[config.mk]
export PLATFORM = ihp-sg13g2
export DESIGN_NAME = hazard_scoreboard
export DESIGN_NICKNAME = d
export VERILOG_FILES = /design/src/rtl/hazard_pkg.sv /design/src/rtl/hazard_sb_entry.sv /design/src/rtl/hazard_scoreboard.sv
export SDC_FILE = /design/constraint.sdc
export NUM_CORES = 1
export LEC_CHECK = 0
export ABC_AREA = 1
export BUFFER_PORTS_ARGS = -buffer_cell sg13g2_buf_2
export CORE_MARGIN = 20
export CORE_UTILIZATION = 30
export CTS_BUF_LIST = sg13g2_buf_4
export DETAILED_ROUTE_END_ITERATION = 12
export MAX_ROUTING_LAYER = Metal4
export PLACE_DENSITY_LB_ADDON = 0.08
export SLEW_MARGIN = 20
export SYNTH_ARGS = -nofsm -noshare
export SYNTH_HDL_FRONTEND = slang
export SYNTH_HIERARCHICAL = 1
export SYNTH_SLANG_ARGS = --single-unit
[constraint.sdc]
create_clock -name clk_i -period 2.6 [get_ports clk_i]
set_input_delay 0.26 -clock clk_i [delete_from_list [all_inputs] [get_ports clk_i]]
set_output_delay 0.26 -clock clk_i [all_outputs]
set_load 0.05 [all_outputs]
[src/rtl/hazard_pkg.sv]
// rtl/hazard_pkg.sv - shared constants for the hazard scoreboard
//
// Purpose: default widths, the hard-wired zero register index and the
// producer latencies per operation class.
// Ports: none (package).
package hazard_pkg;

  localparam int DEF_REG_ADDR_W = 5;
  localparam int DEF_LAT_W      = 3;
  localparam int DEF_CNT_W      = 16;

  localparam int ZERO_REG = 0;

  // Cycles until a producer's result can be forwarded to a consumer in ID.
  localparam int LAT_ALU  = 0;
  localparam int LAT_LOAD = 1;
  localparam int LAT_MUL  = 3;
  localparam int LAT_DIV  = 7;

  typedef enum logic [1:0] {
    OP_ALU,
    OP_LOAD,
    OP_MUL,
    OP_DIV
  } opClassE;

  function automatic int latFor(opClassE op);
    case (op)
      OP_LOAD: return LAT_LOAD;
      OP_MUL:  return LAT_MUL;
      OP_DIV:  return LAT_DIV;
      default: return LAT_ALU;
    endcase
  endfunction

endpackage

[src/rtl/hazard_sb_entry.sv]
// rtl/hazard_sb_entry.sv - one countdown register of the hazard scoreboard
//
// Purpose: tracks how many cycles remain before one register's pending
// result becomes forwardable.
// Ports:
//   clk      in   clock, rising edge
//   rstN     in   asynchronous reset, active-low
//   load     in   start a new countdown from loadVal
//   loadVal  in   new countdown value
//   hold     in   freeze the count (pipeline frozen)
//   pending  out  count is nonzero
//   count    out  remaining cycles
module hazard_sb_entry #(
  parameter int LAT_W = 3
) (
  input  logic             clk,
  input  logic             rstN,
  input  logic             load,
  input  logic [LAT_W-1:0] loadVal,
  input  logic             hold,
  output logic             pending,
  output logic [LAT_W-1:0] count
);

  // Hold beats load: a frozen pipeline accepts nothing. Load beats the
  // decrement so a re-issued producer restarts its full latency.
  always_ff @(posedge clk or negedge rstN) begin
    if (!rstN) begin
      count <= '0;
    end else if (hold) begin
      count <= count;
    end else if (load) begin
      count <= loadVal;
    end else if (count != '0) begin
      count <= count - 1'b1;
    end
  end

  assign pending = (count != '0);

endmodule

[src/rtl/hazard_scoreboard.sv]
// rtl/hazard_scoreboard.sv - ID-stage issue/stall decision with latency scoreboard
//
// Purpose: per-register countdown of in-flight results; stalls the ID
// instruction on RAW (rs/rt) or WAW (rd) against a pending entry.
// Ports:
//   clk_i            in   clock
//   rst_i            in   asynchronous reset, active-low
//   issue_valid_i    in   ID holds a valid instruction
//   issue_rs_i/rt_i  in   source registers
//   issue_rs_used_i  in   instruction reads rs
//   issue_rt_used_i  in   instruction reads rt
//   issue_wr_en_i    in   instruction writes rd
//   issue_rd_i       in   destination register
//   issue_lat_i      in   producer latency
//   freeze_i         in   external pipeline freeze
//   flush_i          in   ID instruction squashed
//   PC_Write_o       out  PC may update
//   IFID_Write_o     out  IF/ID may update
//   MUX8_o           out  inject bubble into ID/EX
//   stall_cnt_o      out  saturating hazard stall-cycle count
//   busy_o           out  any entry pending
module hazard_scoreboard
  import hazard_pkg::*;
#(
  parameter int REG_ADDR_W = DEF_REG_ADDR_W,
  parameter int NUM_REGS   = 2 ** REG_ADDR_W,
  parameter int LAT_W      = DEF_LAT_W,
  parameter int CNT_W      = DEF_CNT_W
) (
  input  logic                  clk_i,
  input  logic                  rst_i,
  input  logic                  issue_valid_i,
  input  logic [REG_ADDR_W-1:0] issue_rs_i,
  input  logic [REG_ADDR_W-1:0] issue_rt_i,
  input  logic                  issue_rs_used_i,
  input  logic                  issue_rt_used_i,
  input  logic                  issue_wr_en_i,
  input  logic [REG_ADDR_W-1:0] issue_rd_i,
  input  logic [LAT_W-1:0]      issue_lat_i,
  input  logic                  freeze_i,
  input  logic                  flush_i,
  output logic                  PC_Write_o,
  output logic                  IFID_Write_o,
  output logic                  MUX8_o,
  output logic [CNT_W-1:0]      stall_cnt_o,
  output logic                  busy_o
);

  logic [LAT_W-1:0]      remVec [NUM_REGS];
  logic [NUM_REGS-1:0]   pendVec;
  logic [REG_ADDR_W-1:0] zeroReg;
  logic                  hazA, hazB, hazC;
  logic                  hazard;
  logic                  freezeEff;
  logic                  accept;
  logic [CNT_W-1:0]      stallCnt;

  assign zeroReg = REG_ADDR_W'(ZERO_REG);

  // Register 0 is hard-wired: never pending, no storage.
  assign remVec[0]  = '0;
  assign pendVec[0] = 1'b0;

  for (genvar r = 1; r < NUM_REGS; r++) begin : g_entry
    hazard_sb_entry #(
      .LAT_W(LAT_W)
    ) u_entry (
      .clk     (clk_i),
      .rstN    (rst_i),
      .load    (accept & issue_wr_en_i & (issue_rd_i == REG_ADDR_W'(r))),
      .loadVal (issue_lat_i),
      .hold    (freeze_i),
      .pending (pendVec[r]),
      .count   (remVec[r])
    );
  end

  assign hazA = issue_rs_used_i & (issue_rs_i != zeroReg) & (remVec[issue_rs_i] != '0);
  assign hazB = issue_rt_used_i & (issue_rt_i != zeroReg) & (remVec[issue_rt_i] != '0);
  assign hazC = issue_wr_en_i   & (issue_rd_i != zeroReg) & (remVec[issue_rd_i] != '0);

  assign hazard = issue_valid_i & ~flush_i & (hazA | hazB | hazC);
  assign accept = issue_valid_i & ~flush_i & ~hazard & ~freeze_i;

  // While reset is asserted the outputs must read as "free-running", even
  // if the memory system happens to be holding freeze high.
  assign freezeEff = freeze_i & rst_i;

  always_comb begin
    PC_Write_o   = 1'b1;
    IFID_Write_o = 1'b1;
    MUX8_o       = 1'b0;
    if (freezeEff) begin
      PC_Write_o   = 1'b0;
      IFID_Write_o = 1'b0;
      MUX8_o       = 1'b0;
    end else begin
      PC_Write_o   = ~hazard;
      IFID_Write_o = ~hazard;
      MUX8_o       = hazard;
    end
  end

  always_ff @(posedge clk_i or negedge rst_i) begin
    if (!rst_i) begin
      stallCnt <= '0;
    end else if (hazard && !freeze_i && (stallCnt != '1)) begin
      stallCnt <= stallCnt + CNT_W'(1);
    end
  end

  assign stall_cnt_o = stallCnt;
  assign busy_o      = |pendVec;

endmodule

==> results.toml, run 1 <==
[pwr]
p_seq_share_pct = 53.7
leakagePower_nw = 2200
p_total_w = 0.00657
combPwrFrac_pct = 36.2
internal_power_w = 0.00419
p_switching_w = 0.00238
p_sw_share_pct = 36.2
clock_power_share_pct = 10.1
power.density_nw_per_um2 = 381
peakVddDrop_mv = 9.83

[sta]
rsz0062_at_grt = "no"
tightest_slew_ns = 0.500
hold_viol = 0
tns_ns = 0
maxSlewViolCount = 0
fmax_ghz = 0.423
timing.final.ws_setup_ns = 0.238
layout_min_cycle_time_ns = 2.36
fin_skew_ns = 0.0136
drv_fanout = 1
maxSlewHeadroom_pct = 80.0
setup_viol = 0
fin_crit_sh_pct = 90.9

[place]
place.gp.congestion = 0.591
placed_cell_area_um2 = 17000
preCtsSetupSlack_ns = 0.0853
hpwlAfterDp_mm = 34.7
port_buffers = 45

[grt]
grt_overflow_total = 0
grt_max_degree = 17
grt_pass1_vias = 9185
grt_pass1_wl_mm = 64.4
antenna_found_initial = 0
track_usage_pct = 10.8

[clock_tree]
cts.sinks = 109
postCtsSetupBuffers = 0
clock_path_buffers = 2
cts_hold_buf = 0
clk_latency_ns = 0.32
ctsResizeCount = 0
cts_max_level = 4
cts.clk_slew.worst_paths_ns = 0.06
cts_tree = "built"
clock-root-buffer = "buf_4"
numCtsBuffers = 17

[critical_path]
path_cells = "buf_2 > inv_1 > nor2_1 > inv_1 > o21ai_1 > nor2_1 > nor2_1 > nor2_1 > nand2_1 > nand3_1 > nand2_1 > nor2_1 > buf_1 > nor2_1 > and2_1 > buf_2"
cp-startpoint = "issue_rd_i[1]"
path_buf_inv = 5
crit_path_frequent_cell = "nor2_1"
cp.depth = 16
r2r_start = "g_entry[24].u_entry/count[0]$_DFFE_PN0P_"
worstSetupEndpointType = "output pin"
rr_endpoint = "g_entry[28].u_entry/count[1]$_DFFE_PN0P_"
cp_data_required_time_ns = 2.34
crit_fanout = 7
slowest_stage = "nor2_1"
crit_type = "input pin to output pin"
slowest_delay_ns = 0.34
reg2regPathDepth = 21
cp-start-kind = "input pin"
crit_family = "simple AND/OR/NAND/NOR gates"
endpoint = "MUX8_o"
cp.arrival_ns = 2.10
timing.reg2reg.setup_slack_ns = 0.28

[yosys]
ys_seq_area_share_pct = 33.6
ys.flop_type = "dfrbpq_1"
syn_area_per_cell_um2 = 11.3
syn-num-nets = 1434
synth.ff_latch_count = 109
synth.cell_area_um2 = 15900
synthTopCellsByArea = "dfrbpq_1 34%, nand2_1 18%, nand3_1 7.9%, inv_1 6.8%, nor2_1 6.4%"
syn_inst = 1408
yosysUniqueCellTypes = 25
synth_top_area_share_pct = 33.6
ys_top_cells_by_count = "389 x nand2_1, 199 x inv_1, 140 x nor2_1"
synth_largest_area_cell = "dfrbpq_1"
synth.most_common_cell = "nand2_1"
yosysWarnings = 34

[floorplan]
n_tap_cell = 0
start_util_pct = 30.5
die_w_um = 270
fp.dieH_um = 270
fp.coreArea_um2 = 52100
dieArea_um2 = 73100
io_pins = 46
core.rowCount = 60

[cells_and_area]
n_antenna_cell = 0
final_layout_size_suffix_gt1_share_pct = 11.9
fin_area_um2 = 17300
syn2layout_area_growth_pct = 8.48
nets = 1583

[detailed_routing]
routedWlPerCell_um = 27.5
routed_wl_mm = 42.8
drt-initial-drc-count = 531
ant_nets = 0
vias = 9161
vias_per_cell = 5.88
drc = 0
dr.pass1.iters = 4

[run_status]
status = "finished with violations"
failed_checks = "max-fanout violations"

[min_path]
min_from = "issue_lat_i[2]"
hold_path.class = "input pin to flop"

[job]
maxCapViolations = 0
[power groups by stage]
stage               Sequential (W)  Clock (W)  Combinational, W
CTS                        0.00353   0.000705           0.00238
floorplan                  0.00343          0           0.00179
finish                     0.00353   0.000664           0.00238
global route               0.00360   0.000761           0.00271
detailed placement         0.00357          0           0.00237
global placement           0.00358          0           0.00238
[cell families after synthesis]
group	count (synthesis)	share of synthesized area (%)
DFF	109	33.6
and+or+nand+nor	887	46.0
xor gates and xnor gates	39	3.56
buffers and inverters	218	7.81
AOI/OAI and AO/OA	155	9.04
[cell usage in the layout, fill, tap and decap left out]
cell,synthesis,routed
nand2_2,76,76
nand2b_1,36,36
nor3_2,3,5
buf_4,0,18
nand4_1,3,3
nor3_1,48,46
nand3_1,138,138
a21o_1,1,1
nor2b_1,12,12
and2_1,1,1
or2_1,1,1
dfrbpq_1,109,109
buf_1,15,95
nor4_1,7,7
nor2_2,32,33
buf_2,3,50
nand2_1,389,389
xnor2_1,35,35
nor2_1,140,139
a22oi_1,16,16
inv_1,199,202
o21ai_1,83,83
nand3b_1,1,1
xor2_1,4,4
a21oi_1,55,55
buf_8,1,3
[state kept, by name (all words and copies together), names as in the netlist]
register,flops
stall_cnt_o,16
g_entry.u_entry/count,93
[cell type report]
| type | count | area [um2] |
|---|---|---|
| clock inverters | 3 | 16.3 |
| clock buffers | 17 | 247 |
| fillers | 3662 | 34900 |
| inverters | 199 | 1080 |
| multi-input cells | 1081 | 9350 |
| repair buffers | 149 | 1230 |
| flip-flops and latches | 109 | 5340 |
[worst min-delay path, cell delays in order]
cell	delay (ns)
buf_2	0.12
nand3_1	0.07
nand2_1	0.04
[routing by layer]
metal,track usage (%),wire length (um),vias to the layer above
Metal1,-,-,4825
Metal2,18.3,21500,4171
Metal3,13.3,20000,165
Metal4,0.113,1260,0
Metal5,-,0,-
[stage by stage]
stage               utilization (%)  hold slack, ns  cells
floorplan                         -           0.276   1408
global placement               32.6           0.297   1538
detailed placement             32.6           0.292   1538
CTS                            33.1           0.190   1558
global route                   33.1           0.193   1558
finish                         33.1           0.211   1558
[worst min path at each step]
| stage | endpoint | slack, ns | cells after the start |
|---|---|---|---|
| finish | g_entry[29].u_entry/count[2]$_DFFE_PN0P_ | 0.21 | 3 |
| CTS | g_entry[29].u_entry/count[2]$_DFFE_PN0P_ | 0.19 | 3 |
| detailed placement | g_entry[4].u_entry/count[2]$_DFFE_PN0P_ | 0.29 | 2 |
| global route | g_entry[21].u_entry/count[2]$_DFFE_PN0P_ | 0.19 | 3 |
| global placement | g_entry[3].u_entry/count[2]$_DFFE_PN0P_ | 0.30 | 2 |
| floorplan | g_entry[12].u_entry/count[2]$_DFFE_PN0P_ | 0.28 | 2 |
Power figures use the tool's default switching activity.
==> run 2, diff against run 1 <==
Settings changed: PLACE_DENSITY set to 0.53, PLACE_DENSITY_LB_ADDON 0.08 to not set.
==> run 2 against run 1 <==
The flow still finishes with violations (max-fanout violations). Worst hold slack worse by 0.014 ns. Clock power is 3.9% lower. Critical path depth is 4 higher. Final cell count is 0.39% higher. Sequential share of layout area hardly changed. Die area stayed put. Setup slack better by 0.050 ns. Register-to-register slack hardly changed. Clock skew is 0.0024 ns lower. Highest routed layer unchanged.
==> results.toml, run 2 (synthesis gave the netlist of run 1 again) <==
[place]
port_buffers = 45
placed_cell_area_um2 = 17000
place.gp.congestion = 0.605
hpwlAfterDp_mm = 32.6

[floorplan]
n_tap_cell = 0
die_w_um = 270
core.rowCount = 60
io_pins = 46
fp.dieH_um = 270
fp.coreArea_um2 = 52100
start_util_pct = 30.5
dieArea_um2 = 73100

[grt]
grt_pass1_vias = 9161
track_usage_pct = 9.96
antenna_found_initial = 0
grt_pass1_wl_mm = 60.7
grt_overflow_total = 0
grt_max_degree = 17

[sta]
fin_crit_sh_pct = 88.9
tightest_slew_ns = 0.405
fmax_ghz = 0.433
layout_min_cycle_time_ns = 2.31
maxSlewHeadroom_pct = 83.8
fin_skew_ns = 0.0112
tns_ns = 0
setup_viol = 0
hold_viol = 0
drv_fanout = 1
rsz0062_at_grt = "no"
maxSlewViolCount = 0

[clock_tree]
clk_latency_ns = 0.32
ctsResizeCount = 0
clock-root-buffer = "buf_4"
cts_hold_buf = 0
cts.clk_slew.worst_paths_ns = 0.06
cts_tree = "built"
cts.sinks = 109
clock_path_buffers = 2
postCtsSetupBuffers = 0
numCtsBuffers = 17
cts_max_level = 4

[critical_path]
cp_data_required_time_ns = 2.80
slowest_delay_ns = 0.24
cp.arrival_ns = 2.51
r2r_start = "g_entry[21].u_entry/count[0]$_DFFE_PN0P_"
worstSetupEndpointType = "flop"
crit_fanout = 7
crit_type = "flop to flop"
cp-start-kind = "flop"
path_cells = "nor2_1 > nand2_1 > nor2_1 > nor2_1 > nand2_1 > a21oi_1 > nor2_1 > nand2_1 > nand3_1 > nand2_1 > nor2_1 > nand3_1 > buf_1 > buf_1 > nor3_1 > inv_1 > nand3_1 > nand2_2 > nand2b_1 > nand2_1"
cp-startpoint = "g_entry[21].u_entry/count[0]$_DFFE_PN0P_"
slowest_stage = "dfrbpq_1"

[cells_and_area]
fin_area_um2 = 17200
n_antenna_cell = 0
layout_common_cells = "389 x nand2_1, 202 x inv_1, 140 x nor2_1, 138 x nand3_1, 109 x dfrbpq_1"
syn2layout_area_growth_pct = 8.36
post-route-util_pct = 33.1
nets = 1589
final_common_cell = "nand2_1"
regMostFlops = "g_entry.u_entry/count"
largest_reg_flops = 93
final_layout_size_suffix_gt1_share_pct = 11.3

[detailed_routing]
dr.pass1.iters = 4
vias = 9276
vias_per_cell = 5.93
drc = 0
drt-initial-drc-count = 463
routedWlPerCell_um = 25.4
ant_nets = 0
routed_wl_mm = 39.7

[pwr]
leakagePower_nw = 2210
peakVddDrop_mv = 8.16
power.density_nw_per_um2 = 379

[min_path]
min_from = "issue_lat_i[2]"
hold_path.class = "input pin to flop"

[job]
maxCapViolations = 0

[run_status]
failed_checks = "max-fanout violations"
status = "finished with violations"
[run 2: metal layers]
metal   vias to the layer above  track usage (%)  routed length [um]
Metal5                        -                -                   0
Metal4                        0           0.0415                1470
Metal3                      210             11.7               17600
Metal2                     4226             17.7               20600
Metal1                     4840                -                   -
[run 2: worst max-delay path, delay by kind of cell, from the launching register on]
kind / cells / cell delay (ns)
simple gates: 16 / 1.47
buf+inv: 3 / 0.42
flops: 1 / 0.24
compound gates: 1 / 0.06
[run 2: area by class of cell]
class | instances | area, um2
fillers | 3637 | 34900
multi-input cells | 1081 | 9330
flip-flops and latches | 109 | 5340
repair buffers | 155 | 1230
inverters | 199 | 1080
clock buffers | 17 | 247
clock inverters | 3 | 16.3
[run 2: report_power, final]
part | switching (W) | internal [W]
sequential | 0.000578 | 0.00295
clock | 0.000392 | 0.000244
combinational | 0.00138 | 0.000998
[run 2: metrics by stage]
| step | total power (W) | hold WS, ns | instances | setup WS, ns |
|---|---|---|---|---|
| floorplan | 0.00522 | 0.276 | 1408 | 0.429 |
| global placement | 0.00589 | 0.293 | 1544 | 0.116 |
| detailed placement | 0.00592 | 0.294 | 1544 | 0.127 |
| CTS | 0.00656 | 0.163 | 1564 | 0.298 |
| global route | 0.00700 | 0.164 | 1564 | 0.0495 |
| finish | 0.00654 | 0.197 | 1564 | 0.288 |
[run 2: worst paths after layout]
kind                                                            end  slack (ns)  cells after the start
setup / recovery           g_entry[20].u_entry/count[1]$_DFFE_PN0P_        0.29                     20
hold / removal              g_entry[8].u_entry/count[2]$_DFFE_PN0P_        0.20                      3
setup reg to reg           g_entry[20].u_entry/count[1]$_DFFE_PN0P_        0.29                     20
hold reg to reg            g_entry[12].u_entry/count[2]$_DFFE_PN0P_        0.31                      2
max in group asynchronous  g_entry[31].u_entry/count[1]$_DFFE_PN0P_        1.64                      4
min in group asynchronous   g_entry[1].u_entry/count[0]$_DFFE_PN0P_        0.33                      2
==> run 3, diff against run 2 <==
Settings changed: PLACE_DENSITY 0.53 to not set, PLACE_DENSITY_LB_ADDON set to 0.3.
==> run 3 against run 2 <==
The run still ends with max-fanout violations unresolved. Largest power group unchanged. Maximum frequency fell by 0.23%. Worst hold slack got worse by 0.021 ns. Wire length fell by 2.2%. Cell area fell by 0.69%. First-iteration DRC count rose by 21%.
==> results.toml, run 3 (synthesis gave the netlist of run 1 again) <==
[place]
placed_cell_area_um2 = 16900
place.gp.congestion = 0.645
hpwlAfterDp_mm = 31.6
port_buffers = 45

[sta]
maxSlewHeadroom_pct = 80.9
tightest_slew_ns = 0.478
fin_skew_ns = 0.00924
layout_min_cycle_time_ns = 2.32
maxSlewViolCount = 0
fmax_ghz = 0.432
setup_viol = 0
hold_viol = 0
drv_fanout = 1
tns_ns = 0
fin_crit_sh_pct = 89.1
rsz0062_at_grt = "no"

[run_status]
status = "finished with violations"
failed_checks = "max-fanout violations"

[grt]
grt_max_degree = 17
track_usage_pct = 9.77
antenna_found_initial = 0
grt_pass1_vias = 9047
grt_pass1_wl_mm = 59.7
grt_overflow_total = 0

[pwr]
p_total_w = 0.00651
combPwrFrac_pct = 36.3
clock_power_share_pct = 9.6
internal_power_w = 0.00418
p_seq_share_pct = 54.1
p_sw_share_pct = 35.7
leakagePower_nw = 2220
peakVddDrop_mv = 11.4
power.density_nw_per_um2 = 380
p_switching_w = 0.00232

[clock_tree]
numCtsBuffers = 17
clock_path_buffers = 2
postCtsSetupBuffers = 0
cts.clk_slew.worst_paths_ns = 0.05
cts.sinks = 109
ctsResizeCount = 0
cts_max_level = 4
clock-root-buffer = "buf_4"
cts_tree = "built"
clk_latency_ns = 0.31
cts_hold_buf = 0

[critical_path]
crit_fanout = 7
worstSetupEndpointType = "flop"
cp_data_required_time_ns = 2.80
rr_endpoint = "g_entry[22].u_entry/count[1]$_DFFE_PN0P_"
crit_family = "simple AND/OR/NAND/NOR gates"
r2r_start = "g_entry[27].u_entry/count[0]$_DFFE_PN0P_"
timing.reg2reg.setup_slack_ns = 0.28
path_buf_inv = 3
path_cells = "nor3_1 > nor2_1 > nor2_1 > nand2_1 > nor2_1 > nand2_1 > nand3_1 > nand2_1 > nor2_1 > nand3_1 > buf_1 > buf_1 > nor3_1 > inv_1 > nand3_1 > nand2_2 > nand2b_1 > nand2_1"
slowest_stage = "nor3_1"
cp-start-kind = "flop"
slowest_delay_ns = 0.29
reg2regPathDepth = 18
crit_type = "flop to flop"
cp.depth = 18
cp.arrival_ns = 2.52

[cells_and_area]
syn2layout_area_growth_pct = 7.60
multiInputGateArea_um2 = 9330
largest_reg_flops = 93
n_antenna_cell = 0
layout_common_cells = "389 x nand2_1, 202 x inv_1, 140 x nor2_1, 138 x nand3_1, 109 x dfrbpq_1"
register_area_um2 = 5340
final_common_cell = "nand2_1"
final_layout_size_suffix_gt1_share_pct = 11.2
regMostFlops = "g_entry.u_entry/count"
fin_area_um2 = 17100
nets = 1575
n_fill_cell = 3633

[detailed_routing]
drt-initial-drc-count = 561
dr.pass1.iters = 5
routed_wl_mm = 38.8
vias_per_cell = 5.90
vias = 9150
drc = 0
ant_nets = 0
routedWlPerCell_um = 25.1

[min_path]
hold_path.class = "input pin to asynchronous set/reset pin"

[floorplan]
fp.coreArea_um2 = 52100
core.rowCount = 60
n_tap_cell = 0
io_pins = 46
start_util_pct = 30.5
dieArea_um2 = 73100
fp.dieH_um = 270
die_w_um = 270

[job]
maxCapViolations = 0
[run 3: worst max path at each step]
stage	endpoint	startpoint
final	g_entry[22].u_entry/count[1]$_DFFE_PN0P_	g_entry[27].u_entry/count[0]$_DFFE_PN0P_
after global routing	g_entry[7].u_entry/count[1]$_DFFE_PN0P_	g_entry[24].u_entry/count[0]$_DFFE_PN0P_
after CTS	g_entry[22].u_entry/count[1]$_DFFE_PN0P_	g_entry[2].u_entry/count[0]$_DFFE_PN0P_
after detailed placement	g_entry[22].u_entry/count[1]$_DFFE_PN0P_	issue_rt_i[0]
after global placement	g_entry[31].u_entry/count[1]$_DFFE_PN0P_	issue_rd_i[1]
after floorplan	g_entry[17].u_entry/count[1]$_DFFE_PN0P_	issue_rt_i[0]
[run 3: power by group through the flow]
stage               sequential [W]  clock (W)  combinational [W]
floorplan                  0.00343          0            0.00179
CTS                        0.00352   0.000652            0.00235
global placement           0.00355          0            0.00230
detailed placement         0.00356          0            0.00234
finish                     0.00352   0.000626            0.00236
global route               0.00358   0.000713            0.00268
[run 3: per-layer routing]
| metal | wire length (um) | up-vias | track usage [%] |
|---|---|---|---|
| Metal5 | 0 | - | - |
| Metal4 | 1400 | 0 | 0.0297 |
| Metal3 | 17400 | 206 | 11.6 |
| Metal2 | 20100 | 4130 | 17.2 |
| Metal1 | - | 4814 | - |
[run 3: final cells by class]
type | instances | area share (%)
inverter | 199 | 6.33
clock inverter | 3 | 0.0954
multi-input combinational | 1081 | 54.5
timing repair buffer | 141 | 6.46
clock buffer | 17 | 1.44
sequential | 109 | 31.2
[run 3: metrics by stage]
step	util, %	hold WS, ns	setup slack, ns	instances
after floorplan	-	0.276	0.429	1408
after global placement	32.3	0.292	0.0843	1530
after detailed placement	32.3	0.294	0.127	1530
after CTS	32.8	0.153	0.367	1550
after global routing	32.8	0.112	0.0816	1550
final	32.8	0.176	0.283	1550
[run 3: worst register-to-register path, stage by stage, from the launching register on]
cell and delay, ns:
dfrbpq_1 0.27, nor3_1 0.29, nor2_1 0.10, nor2_1 0.12, nand2_1 0.09, nor2_1 0.06
nand2_1 0.05, nand3_1 0.05, nand2_1 0.08, nor2_1 0.09, nand3_1 0.11, buf_1 0.16
buf_1 0.12, nor3_1 0.20, inv_1 0.11, nand3_1 0.09, nand2_2 0.08, nand2b_1 0.09
nand2_1 0.03
